<file path="src/rtl/i2cm_byte_ctrl.sv">
`timescale 1ns/1ps
`default_nettype none
// ============================================================================
// Module   : i2cm_byte_ctrl
// Brief    : I2C master byte controller. It sequences optional (repeated)
//            START, 8 MSB-first data bits, the ACK slot and an optional STOP.
//            Each bus phase lasts CLK_DIV clocks. Between transfers without
//            STOP, SCL stays held low.
// Options  : I2CM_CLK_STRETCH_EN - freeze phase timing while a slave holds
//            SCL low after the master released it.
// Revision : 1.0 - initial release
// ============================================================================
module i2cm_byte_ctrl #(
    parameter int CLK_DIV = 4
) (
    input  logic clk,
    input  logic rst_n,
    input  logic i_req,
    input  logic i_start,
    input  logic i_stop,
    input  logic i_data_ser,
    input  logic i_sda,
    input  logic i_scl,
    output logic o_shift_en,
    output logic o_store_en,
    output logic o_scl_oe,
    output logic o_sda_oe,
    output logic o_busy,
    output logic o_done,
    output logic o_nack
);

    typedef enum logic [2:0] {
        S_IDLE  = 3'd0,
        S_START = 3'd1,
        S_DATA  = 3'd2,
        S_ACK   = 3'd3,
        S_STOP  = 3'd4
    } state_t;

    localparam logic [7:0] c_cnt_last = 8'(CLK_DIV - 1);

    state_t     state_q, state_d;
    logic [7:0] cnt_q, cnt_d;
    logic [1:0] ph_q, ph_d;
    logic [2:0] bit_q, bit_d;
    logic       scl_oe_q, scl_oe_d;
    logic       sda_oe_q, sda_oe_d;
    logic       busy_q, busy_d;
    logic       done_q, done_d;
    logic       nack_q, nack_d;
    logic       stop_q, stop_d;

    logic       w_stall;
    logic       w_phase_end;
    logic       w_accept;

`ifdef I2CM_CLK_STRETCH_EN
    // A slave holding SCL low after we released it stretches the current phase.
    assign w_stall = (state_q != S_IDLE) && !scl_oe_q && !i_scl;
`else
    assign w_stall = 1'b0;
    logic unused_scl;
    assign unused_scl = i_scl;
`endif

    assign w_phase_end = (state_q != S_IDLE) && (cnt_q == c_cnt_last) && !w_stall;
    assign w_accept    = (state_q == S_IDLE) && i_req;

    // Load strobe is gated by reset so the shifter is never loaded while in reset.
    assign o_store_en  = ~(rst_n & w_accept);
    // Shift after bits 0..6 only; the 8th bit's shift would expose nothing useful.
    assign o_shift_en  = (state_q == S_DATA) && (ph_q == 2'd3) && w_phase_end &&
                         (bit_q != 3'd7);

    assign o_scl_oe = scl_oe_q;
    assign o_sda_oe = sda_oe_q;
    assign o_busy   = busy_q;
    assign o_done   = done_q;
    assign o_nack   = nack_q;

    // Next-state logic: phase timing plus line levels set at phase boundaries.
    always_comb begin
        state_d  = state_q;
        cnt_d    = cnt_q;
        ph_d     = ph_q;
        bit_d    = bit_q;
        scl_oe_d = scl_oe_q;
        sda_oe_d = sda_oe_q;
        busy_d   = busy_q;
        done_d   = 1'b0;
        nack_d   = nack_q;
        stop_d   = stop_q;

        if ((state_q != S_IDLE) && !w_stall) begin
            if (w_phase_end) begin
                cnt_d = 8'd0;
                ph_d  = ph_q + 2'd1;
            end else begin
                cnt_d = cnt_q + 8'd1;
            end
        end

        case (state_q)
            S_IDLE: begin
                if (i_req) begin
                    busy_d = 1'b1;
                    nack_d = 1'b0;
                    stop_d = i_stop;
                    cnt_d  = 8'd0;
                    ph_d   = 2'd0;
                    bit_d  = 3'd0;
                    if (i_start) begin
                        state_d  = S_START;
                        sda_oe_d = 1'b0;
                    end else begin
                        state_d  = S_DATA;
                        scl_oe_d = 1'b1;
                    end
                end
            end
            S_START: begin
                if (w_phase_end) begin
                    case (ph_q)
                        2'd0:    scl_oe_d = 1'b0;
                        2'd1:    sda_oe_d = 1'b1;
                        2'd2:    scl_oe_d = 1'b1;
                        default: state_d  = S_DATA;
                    endcase
                end
            end
            S_DATA: begin
                // The shifter settles one cycle after the load/shift edge, so
                // the bit is taken in the first cycle of Q0 while SCL is low.
                if ((ph_q == 2'd0) && (cnt_q == 8'd0)) begin
                    sda_oe_d = ~i_data_ser;
                end
                if (w_phase_end) begin
                    if (ph_q == 2'd1) begin
                        scl_oe_d = 1'b0;
                    end else if (ph_q == 2'd3) begin
                        scl_oe_d = 1'b1;
                        if (bit_q == 3'd7) begin
                            state_d  = S_ACK;
                            sda_oe_d = 1'b0;
                        end else begin
                            bit_d = bit_q + 3'd1;
                        end
                    end
                end
            end
            S_ACK: begin
                if (w_phase_end) begin
                    case (ph_q)
                        2'd1: scl_oe_d = 1'b0;
                        2'd2: nack_d   = i_sda;
                        2'd3: begin
                            scl_oe_d = 1'b1;
                            if (stop_q) begin
                                state_d  = S_STOP;
                                sda_oe_d = 1'b1;
                            end else begin
                                state_d  = S_IDLE;
                                sda_oe_d = 1'b0;
                                done_d   = 1'b1;
                                busy_d   = 1'b0;
                            end
                        end
                        default: ;
                    endcase
                end
            end
            S_STOP: begin
                if (w_phase_end) begin
                    case (ph_q)
                        2'd0: scl_oe_d = 1'b0;
                        2'd1: sda_oe_d = 1'b0;
                        2'd3: begin
                            state_d = S_IDLE;
                            done_d  = 1'b1;
                            busy_d  = 1'b0;
                        end
                        default: ;
                    endcase
                end
            end
            default: state_d = S_IDLE;
        endcase
    end

    // State and output registers; reset aborts and releases both lines.
    always_ff @(posedge clk or negedge rst_n) begin
        if (!rst_n) begin
            state_q  <= S_IDLE;
            cnt_q    <= 8'd0;
            ph_q     <= 2'd0;
            bit_q    <= 3'd0;
            scl_oe_q <= 1'b0;
            sda_oe_q <= 1'b0;
            busy_q   <= 1'b0;
            done_q   <= 1'b0;
            nack_q   <= 1'b0;
            stop_q   <= 1'b0;
        end else begin
            state_q  <= state_d;
            cnt_q    <= cnt_d;
            ph_q     <= ph_d;
            bit_q    <= bit_d;
            scl_oe_q <= scl_oe_d;
            sda_oe_q <= sda_oe_d;
            busy_q   <= busy_d;
            done_q   <= done_d;
            nack_q   <= nack_d;
            stop_q   <= stop_d;
        end
    end

endmodule
`default_nettype wire

</file>
<file path="config.mk">
export PLATFORM = asap7
export DESIGN_NAME = i2cm_byte_ctrl
export DESIGN_NICKNAME = d
export VERILOG_FILES = /design/src/rtl/i2cm_byte_ctrl.sv
export SDC_FILE = /design/constraint.sdc
export NUM_CORES = 1
export LEC_CHECK = 0
export ABC_AREA = 1
export BUFFER_PORTS_ARGS = -buffer_cell BUFx2_ASAP7_75t_R
export CORE_UTILIZATION = 55
export CORNER = TC
export DETAILED_ROUTE_END_ITERATION = 8
export PLACE_DENSITY = 0.76
export SYNTH_ARGS = -nofsm -noshare
export SYNTH_HDL_FRONTEND = slang
export SYNTH_SLANG_ARGS = --single-unit
</file>
<file path="constraint.sdc">
# times in ps, capacitances in fF
create_clock -name clk -period 310 [get_ports clk]
set_input_delay 46.5 -clock clk [delete_from_list [all_inputs] [get_ports clk]]
set_output_delay 46.5 -clock clk [all_outputs]
set_load 5 [all_outputs]
</file>
==> results.py, run 1 <==
metrics = {
    "worst_setup_path": {
        "worstSetupEndpoint": "o_shift_en",
        "arrival_ps": 256,
        "end_kind": "output port",
        "startpoint_type": "flip-flop",
        "r2r_start": "state_q[1]",
        "cp.required_ps": 264,
        "crit_start": "state_q[1]",
        "crit_type": "flip-flop to output port",
        "path_max_fanout": 5,
        "rrSetupSlack_ps": 21,
        "r2r_cells": 9,
        "r2r_end": "o_scl_oe",
    },
    "yosys": {
        "synth_area_leaders": "DFFASRHQNx1 (32%), OAI21x1 (8.1%), NAND2x1 (7.4%)",
        "synth_cell_type_count": 27,
        "synth_top_cell_area_share": 0.3223,
        "synthCells": 198,
        "seq_area_frac_synth": 0.3223,
        "yosysWarningCount": 1,
        "ys_ff_latch": 22,
        "netlist_area_um2": 25.88,
        "avgSynthCellArea_um2": 0.1307,
        "synth_area_leader_cell": "DFFASRHQNx1",
    },
    "final_layout": {
        "drive_gt1_frac": 0.3384,
        "final_common_cell": "BUFx3",
        "layout_common_cells": "BUFx3 (30), DFFASRHQNx1 (22), TIEHIx1 (22)",
        "stdcell_area_um2": 32.02,
        "regArea_um2": 8.340,
        "n_fill_cell": 248,
        "multi_input_area_um2": 15.54,
        "synthToLayoutAreaGrowth_pct": 23.72,
        "finalNetCount": 272,
        "diodes": 0,
        "utilization": 0.6971,
    },
    "cts": {
        "clock_path_buffers": 2,
        "cts-root-buf": "BUFx2",
        "clk_latency_ps": 50,
        "cts_inserted_buffers": 3,
        "cts_tree": "built",
        "cts.sinks": 22,
        "h-tree-depth": 1,
        "cts.clk_slew.worst_paths_ps": 40,
    },
    "timing": {
        "drv_slew": 0,
        "period_share": 0.9745,
        "holdWs_ps": 9.251,
        "hold_viol": 0,
        "tightest_slew_ps": 66.59,
        "maxSlewHeadroom": 0.7919,
        "setup_viol": 0,
        "layout_min_cycle_time_ps": 302.1,
        "fmax_mhz": 3310,
        "worst_slack_ps": 7.915,
        "fin_skew_ps": 4.942,
    },
    "drt": {
        "via_per_inst": 5.891,
        "antenna_left": 0,
        "drt_pass1_iterations": 3,
        "wl_per_cell_um": 1.422,
        "totalWireLength_um": 445,
        "drtIter0Drc": 14,
        "vias": 1844,
        "drc": 0,
    },
    "run": {
        "maxCapViolCount": 0,
    },
    "global_routing": {
        "grt_max_degree": 23,
        "overflow": 0,
        "grt_pass1_wl_um": 729,
        "grt_pass1_vias": 1653,
        "grt_usage": 0.07392,
    },
    "die": {
        "fp-row-count": 25,
        "start_util": 0.5635,
        "dieArea_um2": 78.48,
        "core_area_um2": 45.93,
        "fp.dieH_um": 8.859,
        "chipWidth_um": 8.859,
        "io_pins": 15,
    },
    "power": {
        "power.density_mw_per_mm2": 21270,
        "total_power_uw": 681.0,
        "ir_drop_v": 0.004899,
        "leakagePower_uw": 0.02474,
    },
    "placed_design": {
        "gp_congestion": 0.5129,
        "place_area_um2": 29.32,
        "portBuffers": 13,
        "post-place-ws_ps": 6.433,
        "place.detailed.hpwl_um": 340.5,
    },
    "status": {
        "outcome": "complete, no violations",
    },
    "hold_path": {
        "hold_class": "input pin to flip-flop",
    },
}
## synth_stat cells
| cell | count |
|---|---|
| NAND2x1 | 22 |
| NAND2x2 | 12 |
| BUFx6f | 2 |
| TIEHIx1 | 1 |
| OR2x2 | 1 |
| BUFx12f | 1 |
| AOI21x1 | 14 |
| AND3x1 | 12 |
| BUFx4f | 1 |
| NAND3x1 | 10 |
| INVx3 | 2 |
| OAI21x1 | 18 |
| INVx2 | 4 |
| OR3x1 | 3 |
| AND2x4 | 1 |
| NOR2x2 | 4 |
| AO21x1 | 12 |
| INVx4 | 2 |
| OA21x2 | 1 |
| XOR2x2 | 1 |
| NOR3x1 | 2 |
| INVx1 | 22 |
| AND2x2 | 9 |
| OAI22x1 | 1 |
| NOR2x1 | 17 |
| OA211x2 | 1 |
| DFFASRHQNx1 | 22 |
## critical path, stage by stage, from the launching register on
cell         delay, ps
DFFASRHQNx1         67
BUFx6f              26
INVx5               11
AND3x4              28
NAND2x2             12
INVx2               10
AND3x1              26
BUFx3               24
## layer usage
layer	part of all wire	global-route usage	routed length [µm]	up-vias
M3	0.51	0.1457	226	89
M6	0	0	0	0
M2	0.37	0.1733	166	1000
M4	0.083	0.01480	37	13
M7	0	0	0	-
M5	0.031	0.02547	14	0
M1	-	-	-	742
## timing repair
item                                    CTS  global route
setup buffers                            13             9
gates resized for setup                   6             5
endpoints found under the setup margin    2             2
hold buffers                              0             0
pin swaps                                 3             3
cloned                                    0             0
## final cells by class
cell class                 instances  share of cell area
tie                               22             0.03005
multi-input combinational        141              0.4854
timing repair buffer              44              0.1207
clock buffer                       3            0.006831
sequential                        22              0.2605
tap                               50             0.04554
clock inverter                     1            0.002277
inverter                          30             0.04872
## worst min-delay path by stage
stage	start	end	slack, ps	cells past startpoint
2_1_floorplan	rst_n	bit_q[0]	25	0
5_1_grt	i_sda	o_nack	6	3
3_5_place_dp	o_nack	o_nack	58	1
4_1_cts	i_sda	o_nack	8	3
3_3_place_gp	o_nack	o_nack	58	1
6_report	i_sda	o_nack	9	3
## power breakdown
group          internal (µW)  leakage, µW  switching [µW]
sequential               104      0.00343            20.9
clock                   11.4     0.000281            27.7
combinational            201       0.0210             316
## logic make-up after synthesis
group | Yosys count | synth area share
simple gates | 93 | 0.3865
other cells | 1 | 0.001690
xor+xnor | 1 | 0.006197
compound gates | 47 | 0.1989
flops | 22 | 0.3223
buf+inv | 34 | 0.08451
## sequential cells by signal (all words and copies together) (netlist names)
register	count
stop_q	1
o_done	1
o_sda_oe	1
cnt_q	8
o_nack	1
bit_q	3
o_scl_oe	1
o_busy	1
state_q	3
ph_q	2
## through the flow
| stage | setup TNS, ps | std cells |
|---|---|---|
| 6_report | 0 | 313 |
| 5_1_grt | -0.7193 | 313 |
| 4_1_cts | 0 | 304 |
| 3_5_place_dp | 0 | 287 |
| 3_3_place_gp | 0 | 287 |
| 2_1_floorplan | 0 | 219 |
Note: power is estimated with default switching activity, not from simulation.
==> run 2, diff against run 1 <==
CORE_ASPECT_RATIO = 0.9   (was default)
==> run 2 against run 1 <==
Effect of this change: core utilization increased by 1.2 points; non-clock buffer count decreased by 1; power decreased by 0.74%; final area decreased by 1.3%.
==> results.py, run 2 (same netlist as run 1, synthesis figures left out) <==
metrics = {
    "final_layout": {
        "top_regs": "cnt_q x8, bit_q x3, state_q x3",
        "regArea_um2": 8.340,
        "utilization": 0.7087,
        "layout_common_cells": "BUFx3 (31), INVx1 (22), DFFASRHQNx1 (22), TIEHIx1 (22), NAND2x1 (21)",
        "multi_input_area_um2": 15.48,
        "finalNetCount": 271,
        "synthToLayoutAreaGrowth_pct": 22.14,
        "diodes": 0,
        "stdcell_area_um2": 31.61,
        "regMostFlops": "cnt_q",
        "final_cells": 308,
        "largest_reg_flops": 8,
        "drive_gt1_frac": 0.3321,
        "final_common_cell": "BUFx3",
        "n_fill_cell": 268,
    },
    "cts": {
        "clock_path_buffers": 2,
        "cts.clk_slew.worst_paths_ps": 41,
        "ctsHoldBuffers": 0,
        "h-tree-depth": 1,
        "cts.sinks": 22,
        "cts_inserted_buffers": 3,
        "cts_tree": "built",
        "clk_latency_ps": 50,
        "cts-root-buf": "BUFx2",
    },
    "worst_setup_path": {
        "startpoint_type": "flip-flop",
        "path_max_fanout": 5,
        "crit_type": "flip-flop to output port",
        "end_kind": "output port",
        "r2r_cells": 10,
        "arrival_ps": 262,
        "cp.required_ps": 264,
    },
    "power": {
        "leakagePower_uw": 0.02390,
        "power.density_mw_per_mm2": 21390,
        "ir_drop_v": 0.006216,
        "total_power_uw": 676.0,
    },
    "placed_design": {
        "dp.cells": 284,
        "gp_congestion": 0.5344,
        "portBuffers": 13,
        "place_area_um2": 29.29,
        "place.detailed.hpwl_um": 346.4,
    },
    "die": {
        "fp-row-count": 23,
        "dieArea_um2": 78.52,
        "start_util": 0.5803,
        "chipWidth_um": 9.230,
        "core_area_um2": 44.60,
        "io_pins": 15,
        "fp.dieH_um": 8.507,
    },
    "timing": {
        "drv_slew": 0,
        "setup_viol": 0,
        "fmax_mhz": 3238,
        "rsz0062_at_grt": "yes",
        "period_share": 0.9962,
        "layout_min_cycle_time_ps": 308.8,
        "hold_viol": 0,
        "fin_setup_tns_ps": 0,
        "fin_skew_ps": 4.627,
        "maxSlewHeadroom": 0.7892,
        "tightest_slew_ps": 67.46,
    },
    "drt": {
        "antenna_left": 0,
        "via_per_inst": 6.078,
        "totalWireLength_um": 457,
        "drt_pass1_iterations": 2,
        "drc": 0,
        "vias": 1872,
        "wl_per_cell_um": 1.484,
        "drtIter0Drc": 28,
    },
    "global_routing": {
        "grt_pass1_vias": 1661,
        "grt_usage": 0.07605,
        "grt_max_degree": 23,
        "grt_pass1_wl_um": 751,
        "overflow": 0,
    },
    "hold_path": {
        "hold_class": "input pin to flip-flop",
        "hold_path_depth": 3,
    },
    "run": {
        "maxCapViolCount": 0,
    },
    "status": {
        "outcome": "complete, no violations",
    },
}
[run 2: timing repair]
action,4_1_cts,5_1_grt
setup buffers,15,5
pin swaps,3,3
endpoints found under the hold margin,0,0
gates resized for setup,5,1
endpoints found under the setup margin,2,2
[run 2: critical path, stage by stage (launching register included)]
cell and delay [ps]:
DFFASRHQNx1 83, BUFx3 37, NAND2x2 20, NAND2x2 11
INVx1 11, AND3x1 25, BUFx3 24
[run 2: where the power goes]
| part | internal, µW | total (µW) | switching [µW] |
|---|---|---|---|
| registers | 104 | 124 | 20.5 |
| logic | 196 | 513 | 316 |
| clock network | 11.5 | 39.1 | 27.7 |
| total | 311 | 676 | 365 |
[run 2: routing by layer]
layer	wire (µm)	track usage
M2	188	0.1801
M3	216	0.1534
M4	47	0.01853
M5	5	0.01606
M6	0	0
M7	0	0
[run 2: area by class of cell]
class / instances / area share
timing repair buffer: 43 / 0.1158
tap: 46 / 0.04244
clock buffer: 3 / 0.006919
tie: 22 / 0.03044
inverter: 30 / 0.04843
multi-input combinational: 141 / 0.4899
sequential: 22 / 0.2638
clock inverter: 1 / 0.002306
[run 2: worst paths after layout]
kind	startpoint	end	slack, ps
worst max-delay path	state_q[2]	o_shift_en	1
worst min-delay path	i_sda	o_nack	9
worst max register to register	state_q[0]	o_scl_oe	18
worst min register to register	o_nack	o_nack	55
max in group asynchronous	rst_n	cnt_q[5]	271
min in group asynchronous	rst_n	bit_q[1]	15
[run 2: stage by stage]
stage | hold WS [ps] | worst slack, ps
2_1_floorplan | 25.34 | 45.96
3_3_place_gp | 58.61 | 2.495
3_5_place_dp | 58.56 | 3.068
4_1_cts | 8.470 | -2.977
5_1_grt | 6.500 | -7.845
6_report | 8.636 | 1.179
==> run 3, diff against run 2 <==
BUFFER_PORTS_ARGS = default   (was -buffer_cell BUFx2_ASAP7_75t_R)
CORE_UTILIZATION = 30   (was 55)
DONT_BUFFER_PORTS = 1   (was default)
PLACE_DENSITY = default   (was 0.76)
==> run 3 against run 2 <==
Effect of this change: sequential cell count is the same; worst setup slack gained 6.5 ps; final area shrank 0.78%; sequential power is essentially flat; global-route usage shrank 2.7 points; worst hold slack lost 5.3 ps; clock-buffer cell count grew 1; final cell count grew 0.97%; power shrank 0.77%; clock power grew 25%; critical endpoint unchanged; largest cell class unchanged.
==> results.py, run 3 (same netlist as run 1, synthesis figures left out) <==
metrics = {
    "hold_path": {
        "hold_class": "input pin to flip-flop",
        "hold_path_depth": 2,
    },
    "timing": {
        "layout_min_cycle_time_ps": 302.4,
        "maxSlewHeadroom": 0.6837,
        "period_share": 0.9754,
        "hold_viol": 0,
        "holdWs_ps": 3.360,
        "fin_skew_ps": 4.626,
        "drv_slew": 0,
        "rsz0062_at_grt": "no",
        "setup_viol": 0,
        "fmax_mhz": 3307,
        "tightest_slew_ps": 101.2,
    },
    "power": {
        "total_power_uw": 670.8,
        "p_clk_frac": 0.073,
        "power.density_mw_per_mm2": 21390,
        "p_seq_frac": 0.186,
        "leakagePower_uw": 0.02286,
        "ir_drop_v": 0.004979,
        "p_int_uw": 308.5,
        "switchingPower_uw": 362.3,
        "comb_power_share": 0.741,
        "p_sw_frac": 0.5401,
    },
    "final_layout": {
        "diodes": 0,
        "top_regs": "cnt_q x8, bit_q x3, state_q x3",
        "stdcell_area_um2": 31.36,
        "n_fill_cell": 421,
        "finalNetCount": 256,
        "synthToLayoutAreaGrowth_pct": 21.18,
        "regMostFlops": "cnt_q",
        "largest_reg_flops": 8,
        "drive_gt1_frac": 0.2996,
        "layout_common_cells": "INVx1 (22), DFFASRHQNx1 (22), TIEHIx1 (22), BUFx3 (22), NAND2x1 (20)",
    },
    "worst_setup_path": {
        "startpoint_type": "flip-flop",
        "crit_type": "flip-flop to output port",
        "cp.required_ps": 264,
        "arrival_ps": 256,
        "end_kind": "output port",
        "r2r_cells": 9,
        "path_max_fanout": 5,
    },
    "drt": {
        "wl_per_cell_um": 1.569,
        "totalWireLength_um": 488,
        "drtIter0Drc": 17,
        "via_per_inst": 5.707,
        "drc": 0,
        "antenna_left": 0,
        "vias": 1775,
        "drt_pass1_iterations": 3,
    },
    "die": {
        "core_area_um2": 83.98,
        "dieArea_um2": 127.5,
        "chipWidth_um": 11.79,
        "io_pins": 15,
        "fp-row-count": 32,
        "start_util": 0.3082,
        "fp.dieH_um": 10.81,
    },
    "cts": {
        "cts_inserted_buffers": 3,
        "cts_tree": "built",
        "cts-root-buf": "BUFx2",
        "clock_path_buffers": 2,
        "h-tree-depth": 1,
        "cts.clk_slew.worst_paths_ps": 42,
        "clk_latency_ps": 50,
        "cts.sinks": 22,
    },
    "global_routing": {
        "grt_pass1_vias": 1583,
        "grt_usage": 0.04951,
        "grt_max_degree": 23,
        "grt_pass1_wl_um": 788,
        "overflow": 0,
    },
    "run": {
        "maxCapViolCount": 0,
    },
    "placed_design": {
        "portBuffers": 0,
        "place_area_um2": 28.87,
        "gp_congestion": 0.5215,
        "place.detailed.hpwl_um": 369.7,
    },
    "status": {
        "outcome": "complete, no violations",
    },
}
-- run 3: per-stage QoR --
step | setup TNS (ps) | util | instances | setup slack [ps]
2_1_floorplan | 0 | - | 219 | 45.96
3_3_place_gp | 0 | 0.3438 | 289 | 20.94
3_5_place_dp | 0 | 0.3438 | 289 | 19.79
4_1_cts | -11.64 | 0.3611 | 302 | -11.64
5_1_grt | 0 | 0.3734 | 311 | 0.7748
6_report | 0 | 0.3734 | 311 | 7.639
-- run 3: layout make-up --
cell class                      count  area, µm²  area share
Tie cell                           22     0.9623     0.03068
Sequential cell                    22      8.340      0.2659
Timing Repair Buffer               28      2.508     0.07996
Clock buffer                        4     0.3937     0.01255
Inverter                           30      1.516     0.04835
Tap cell                           64      1.866     0.05951
Multi-Input combinational cell    141      15.78      0.5030
-- run 3: path summary, 6_finish.rpt --
kind | startpoint | end | slack [ps]
max | state_q[1] | o_shift_en | 8
min | i_stop | stop_q | 3
max in group asynchronous | rst_n | state_q[1] | 281
max reg2reg | state_q[1] | o_scl_oe | 21
min in group asynchronous | rst_n | cnt_q[0] | 4
min reg2reg | o_nack | o_nack | 56
-- run 3: timing repair --
| action | in CTS | in global routing |
|---|---|---|
| endpoints found under the setup margin | 2 | 3 |
| pin swaps | 2 | 6 |
| gates resized for setup | 6 | 2 |
| hold buffers | 3 | 1 |
| endpoints found under the hold margin | 24 | 1 |
| setup buffers | 6 | 8 |
-- run 3: layer usage --
metal	part of all wire	up-vias	routed length [µm]	GRT usage
M5	0.029	0	14	0.01110
M7	0	-	0	0
M1	-	710	-	-
M3	0.46	62	224	0.09129
M4	0.076	8	37	0.01496
M6	0	0	0	0
M2	0.43	995	211	0.1238
-- run 3: power groups by stage --
stage	combinational [µW]	sequential, µW	clock, µW
3_3_place_gp	442	134	0
3_5_place_dp	444	134	0
2_1_floorplan	411	126	0
6_report	497	125	48.9
5_1_grt	520	127	51.6
4_1_cts	478	128	49.5
-- run 3: worst max-delay path: stages, from the launching register on --
cell and delay, ps:
DFFASRHQNx1 68, BUFx6f 26, INVx4 10, AND3x4 34, NAND2x2 16, INVx2 15, AND3x4 34
